<file path="config.mk">
export PLATFORM = ihp-sg13g2
export DESIGN_NAME = flot_div_sched
export DESIGN_NICKNAME = d
export VERILOG_FILES = /design/src/rtl/flot_div_sched.sv
export SDC_FILE = /design/constraint.sdc
export NUM_CORES = 1
export LEC_CHECK = 0
export BUFFER_PORTS_ARGS = -buffer_cell sg13g2_buf_4
export CAP_MARGIN = 20
export CORE_UTILIZATION = 46
export CTS_CLUSTER_DIAMETER = 40
export DETAILED_ROUTE_END_ITERATION = 12
export GPL_TIMING_DRIVEN = 0
export PLACE_DENSITY = 0.89
export SYNTH_ARGS = -nofsm -noshare
export SYNTH_HDL_FRONTEND = slang
export SYNTH_SLANG_ARGS = --single-unit
</file>
<file path="constraint.sdc">
create_clock -name CLK -period 3.8 [get_ports CLK]
set_input_delay 0.76 -clock CLK [delete_from_list [all_inputs] [get_ports CLK]]
set_output_delay 0.76 -clock CLK [all_outputs]
set_load 0.05 [all_outputs]
</file>
<file path="src/rtl/flot_div_sched.sv">
// rtl/flot_div_sched.sv - round-robin scheduler sharing one pipelined float divider
// Tags each issued op with its requester, tracks tags alongside the divider, steers results back.
module flot_div_sched #(
   parameter int WIDTH   = 32,
   parameter int N_REQ   = 4,
   parameter int TAG_W   = 2,
   parameter int DIV_LAT = 8
) (
   input  logic                   CLK,
   input  logic                   RST,
   input  logic [N_REQ-1:0]       req_valid,
   input  logic [N_REQ*WIDTH-1:0] req_op1,
   input  logic [N_REQ*WIDTH-1:0] req_op2,
   input  logic [N_REQ-1:0]       req_exce,
   output logic [N_REQ-1:0]       req_ready,
   output logic                   div_nRST,
   output logic                   div_CE,
   output logic [WIDTH-1:0]       div_OP1,
   output logic [WIDTH-1:0]       div_OP2,
   output logic                   div_exce_in,
   input  logic [WIDTH-1:0]       div_result,
   input  logic                   div_exce_out,
   output logic [N_REQ-1:0]       rsp_valid,
   input  logic [N_REQ-1:0]       rsp_ready,
   output logic [WIDTH-1:0]       rsp_result,
   output logic                   rsp_exce,
   output logic [3:0]             in_flight
);
   localparam logic [TAG_W:0]   NREQ_W = (TAG_W+1)'(N_REQ);
   localparam logic [N_REQ-1:0] ONE    = N_REQ'(1);

   logic [DIV_LAT-1:0] pipe_v;
   logic [TAG_W-1:0]   pipe_tag [DIV_LAT];
   logic [TAG_W-1:0]   ptr;
   logic               tail_v;
   logic [TAG_W-1:0]   tail_tag;
   logic               stall;
   logic               issue;
   logic               retire;
   logic               grant_found;
   logic [TAG_W-1:0]   grant_idx;

   assign tail_v   = pipe_v[DIV_LAT-1];
   assign tail_tag = pipe_tag[DIV_LAT-1];
   assign stall    = tail_v & ~rsp_ready[tail_tag];
   assign div_CE   = ~stall;
   assign retire   = tail_v & div_CE;
   assign div_nRST = ~RST;

   assign rsp_valid  = tail_v ? (ONE << tail_tag) : '0;
   assign rsp_result = div_result;
   assign rsp_exce   = div_exce_out;

   // Scan from ptr upward with wrap; first pending requester wins
   always_comb begin
      logic [TAG_W:0] scan;
      grant_found = 1'b0;
      grant_idx   = '0;
      scan        = '0;
      for (int k = 0; k < N_REQ; k++) begin
         scan = {1'b0, ptr} + (TAG_W+1)'(k);
         if (scan >= NREQ_W) scan = scan - NREQ_W;
         if (!grant_found && req_valid[scan[TAG_W-1:0]]) begin
            grant_found = 1'b1;
            grant_idx   = scan[TAG_W-1:0];
         end
      end
   end

   assign issue     = grant_found & div_CE;
   assign req_ready = issue ? (ONE << grant_idx) : '0;

   always_comb begin
      div_OP1     = '0;
      div_OP2     = '0;
      div_exce_in = 1'b0;
      if (issue) begin
         div_OP1     = req_op1[int'(grant_idx)*WIDTH +: WIDTH];
         div_OP2     = req_op2[int'(grant_idx)*WIDTH +: WIDTH];
         div_exce_in = req_exce[grant_idx];
      end
   end

   // Tag pipe advances in lockstep with the divider's CE
   always_ff @(posedge CLK or posedge RST) begin
      if (RST) begin
         pipe_v    <= '0;
         ptr       <= '0;
         in_flight <= '0;
         for (int s = 0; s < DIV_LAT; s++) pipe_tag[s] <= '0;
      end else begin
         if (div_CE) begin
            pipe_v      <= {pipe_v[DIV_LAT-2:0], issue};
            pipe_tag[0] <= grant_idx;
            for (int s = 1; s < DIV_LAT; s++) pipe_tag[s] <= pipe_tag[s-1];
         end
         if (issue)
            ptr <= (grant_idx == TAG_W'(N_REQ-1)) ? '0 : grant_idx + TAG_W'(1);
         case ({issue, retire})
            2'b10:   in_flight <= in_flight + 4'd1;
            2'b01:   in_flight <= in_flight - 4'd1;
            default: in_flight <= in_flight;
         endcase
      end
   end
endmodule

</file>
==> flow_summary.yaml <==
sta:
  fin_crit_ns: 3.32
  worst_pin_slew_ns: 0.338
  period_share_pct: 87.5
  finalSetupTns_ns: 0
  setup_viol: 0
  max_freq_mhz: 301
  grt_setup_unrepaired: "no"
  drv_slew: 0
  drv_fanout: 0
  hold_viol_final: 0
  max_slew_margin_pct: 86.5
  fin_skew_ns: 0.00628
drt:
  metal3_length_mm: 16.9
  ant_nets: 0
  metal2_length_mm: 18.4
  top_layer: "Metal5"
  vias: 7056
  wl_per_cell_um: 35.5
  routed-wl-metal4_mm: 3.46
  wirelength_mm: 39.0
  detail_route.iter0.violations: 641
  route.detailed.drc: 0
  viasPerCell: 6.43
  firstDrtPassIters: 5
yosys:
  synth.avg_cell_area_um2: 12.4
  syn_inst: 636
  synth_area_um2: 7860
  ys_seq_elements: 30
  synthTopCellsByArea: "dfrbpq_1 19%, a221oi_1 12%, and3_1 11%, o21ai_1 8.3%, a21oi_1 7.9%"
  ys.warnings.count: 1
  synth_cell_type_count: 32
  post-synth-top-area-cell: "dfrbpq_1"
  synth_top_area_share_pct: 18.7
  syn-num-nets: 939
  seq_area_frac_synth_pct: 18.7
outcome:
  outcome: "complete, no violations"
layout:
  final_cells: 1097
  n_fill_cell: 654
  n_antenna_cell: 0
  final_cell_mix: "396 x buf_4, 115 x buf_1, 77 x inv_1"
  multi_input_area_um2: 4690
  final_nets: 1400
  drive_gt1_share_pct: 42.0
  seqCellArea_um2: 1470
  mostFrequentLayoutCell: "buf_4"
  syn_to_final_growth_pct: 78.2
floorplanning:
  coreArea_um2: 16700
  taps: 0
  die_w_um: 166
  io_pins: 415
  die_area_um2: 27500
  num_rows: 34
  die_h_um: 166
  start_util_pct: 47.0
cts:
  cts.sinks: 30
  cts_tree: "done"
  htree_levels: 3
  cts_hold_buf: 0
  cts_buffers: 9
  root_buffer: "buf_4"
  cts_setup_buffers: 0
  cts.clk_slew.worst_paths_ns: 0.04
  postCtsResizedCells: 0
  clk_latency_ns: 0.21
  cts_buffer_depth: 2
worst_setup_path:
  required_ns: 3.04
  path_cells: "buf_16 > buf_1 > a221oi_1 > buf_8 > buf_1 > buf_8 > buf_1 > and3_1 > a221oi_1 > o21ai_1 > buf_4"
  critPathMaxFanout: 8
  cpMostUsedCell: "buf_1"
  crit_slowest_cell: "a221oi_1"
  startpoint: "req_valid[0]"
  reg2reg_from: "tail_tag[0]"
  r2r_cells: 12
  crit_path_max_incr_delay_ns: 0.28
  crit_arrival_ns: 2.56
  criticalPathCategory: "input pin to primary output"
  cp-end-kind: "primary output"
  startpoint_type: "input pin"
global_routing:
  overflow: 0
  grt_pass1_wl_mm: 56.3
  grt_pass1_vias: 7000
  antenna_found_initial: 0
  grt_max_degree: 9
  grt_usage_pct: 18.6
flow_run:
  max_cap_violations: 0
hold_path:
  hold_path.class: "register to register"
  hp-start: "in_flight[3]"
  holdPathStages: 1
power_and_ir_drop:
  pwr_density_cell_nw_per_um2: 312
  ir_drop_mv: 7.57
  p_leak_nw: 332
placement:
  io_buffers: 377
  place.detailed.hpwl_mm: 34.5
  place.gp.congestion: 0.689
  dpl.cell_count: 1086
layout make-up:
cell class / instances / area share, %
clock buffers: 9 / 0.933
clock inverters: 2 / 0.0778
repair buffers: 450 / 42.9
inverters: 75 / 2.92
flip-flops and latches: 30 / 10.5
multi-input cells: 418 / 33.5
plain buffers: 113 / 9.19
path summary, 6_finish.rpt:
path	end	slack, ns
min in group asynchronous	pipe_tag[14]	0.99
max	div_OP1[11]	0.48
min reg2reg	in_flight[3]	0.29
max reg2reg	pipe_v[0]	2.08
min	in_flight[3]	0.29
max in group asynchronous	pipe_tag[2]	2.49
layer usage:
layer | global-route usage [%] | vias to the layer above
Metal3 | 27.8 | 457
Metal1 | - | 3210
Metal5 | 0.114 | -
Metal2 | 46.5 | 3373
Metal4 | 2.34 | 16
logic make-up (layout without fill, tap and decap cells):
| family | Yosys count | count (layout) | share of synthesized area [%] |
|---|---|---|---|
| AOI/OAI and AO/OA | 211 | 211 | 29.1 |
| buffers and inverters | 188 | 649 | 21.6 |
| and+or+nand+nor | 177 | 177 | 23.6 |
| DFF | 30 | 30 | 18.7 |
| muxes | 25 | 25 | 6.05 |
| xor gates and xnor gates | 5 | 5 | 0.924 |
synth_stat cells (all sizes together):
master	number
and3	67
nand4	5
o21ai	72
and2	4
inv	75
nand3	67
nand2	4
dfrbpq	30
nor2b	2
mux4	1
xnor2	2
nor3	2
a21oi	68
a21o	2
nand2b	9
nor4	2
nor2	12
xor2	3
a221oi	66
or2	1
mux2	24
or3	2
buf	113
a22oi	3
registers in the layout, summed over array words and instances (netlist names):
signal / cells
tail_tag: 2
ptr: 2
pipe_v: 8
in_flight: 4
pipe_tag: 14
critical path: cells and delay by family:
kind	cells	cell delay, ns
buffers and inverters	7	1.11
AND/OR/NAND/NOR	1	0.16
AO/OA/AOI/OAI	3	0.53
where the power goes:
group / switching (mW) / internal (mW) / total [mW]
clock: 0.0737 / 0.0880 / 0.162
sequential: 0.0609 / 0.643 / 0.703
combinational: 2.08 / 1.43 / 3.51
total: 2.22 / 2.16 / 4.37
per-stage QoR:
stage / hold slack [ns] / area [µm²] / power [mW] / utilization (%) / setup WS, ns
3_3_place_gp: 0.272 / 13300 / 3.95 / 79.7 / 1.15
4_1_cts: 0.290 / 14000 / 4.34 / 83.7 / 0.492
3_5_place_dp: 0.274 / 13900 / 4.16 / 82.9 / 0.508
6_report: 0.285 / 14000 / 4.37 / 83.7 / 0.475
5_1_grt: 0.315 / 14000 / 4.57 / 83.7 / 0.378
2_1_floorplan: 0.263 / 7860 / 2.86 / - / 1.05
No activity file was read; power rests on OpenSTA's default activity.
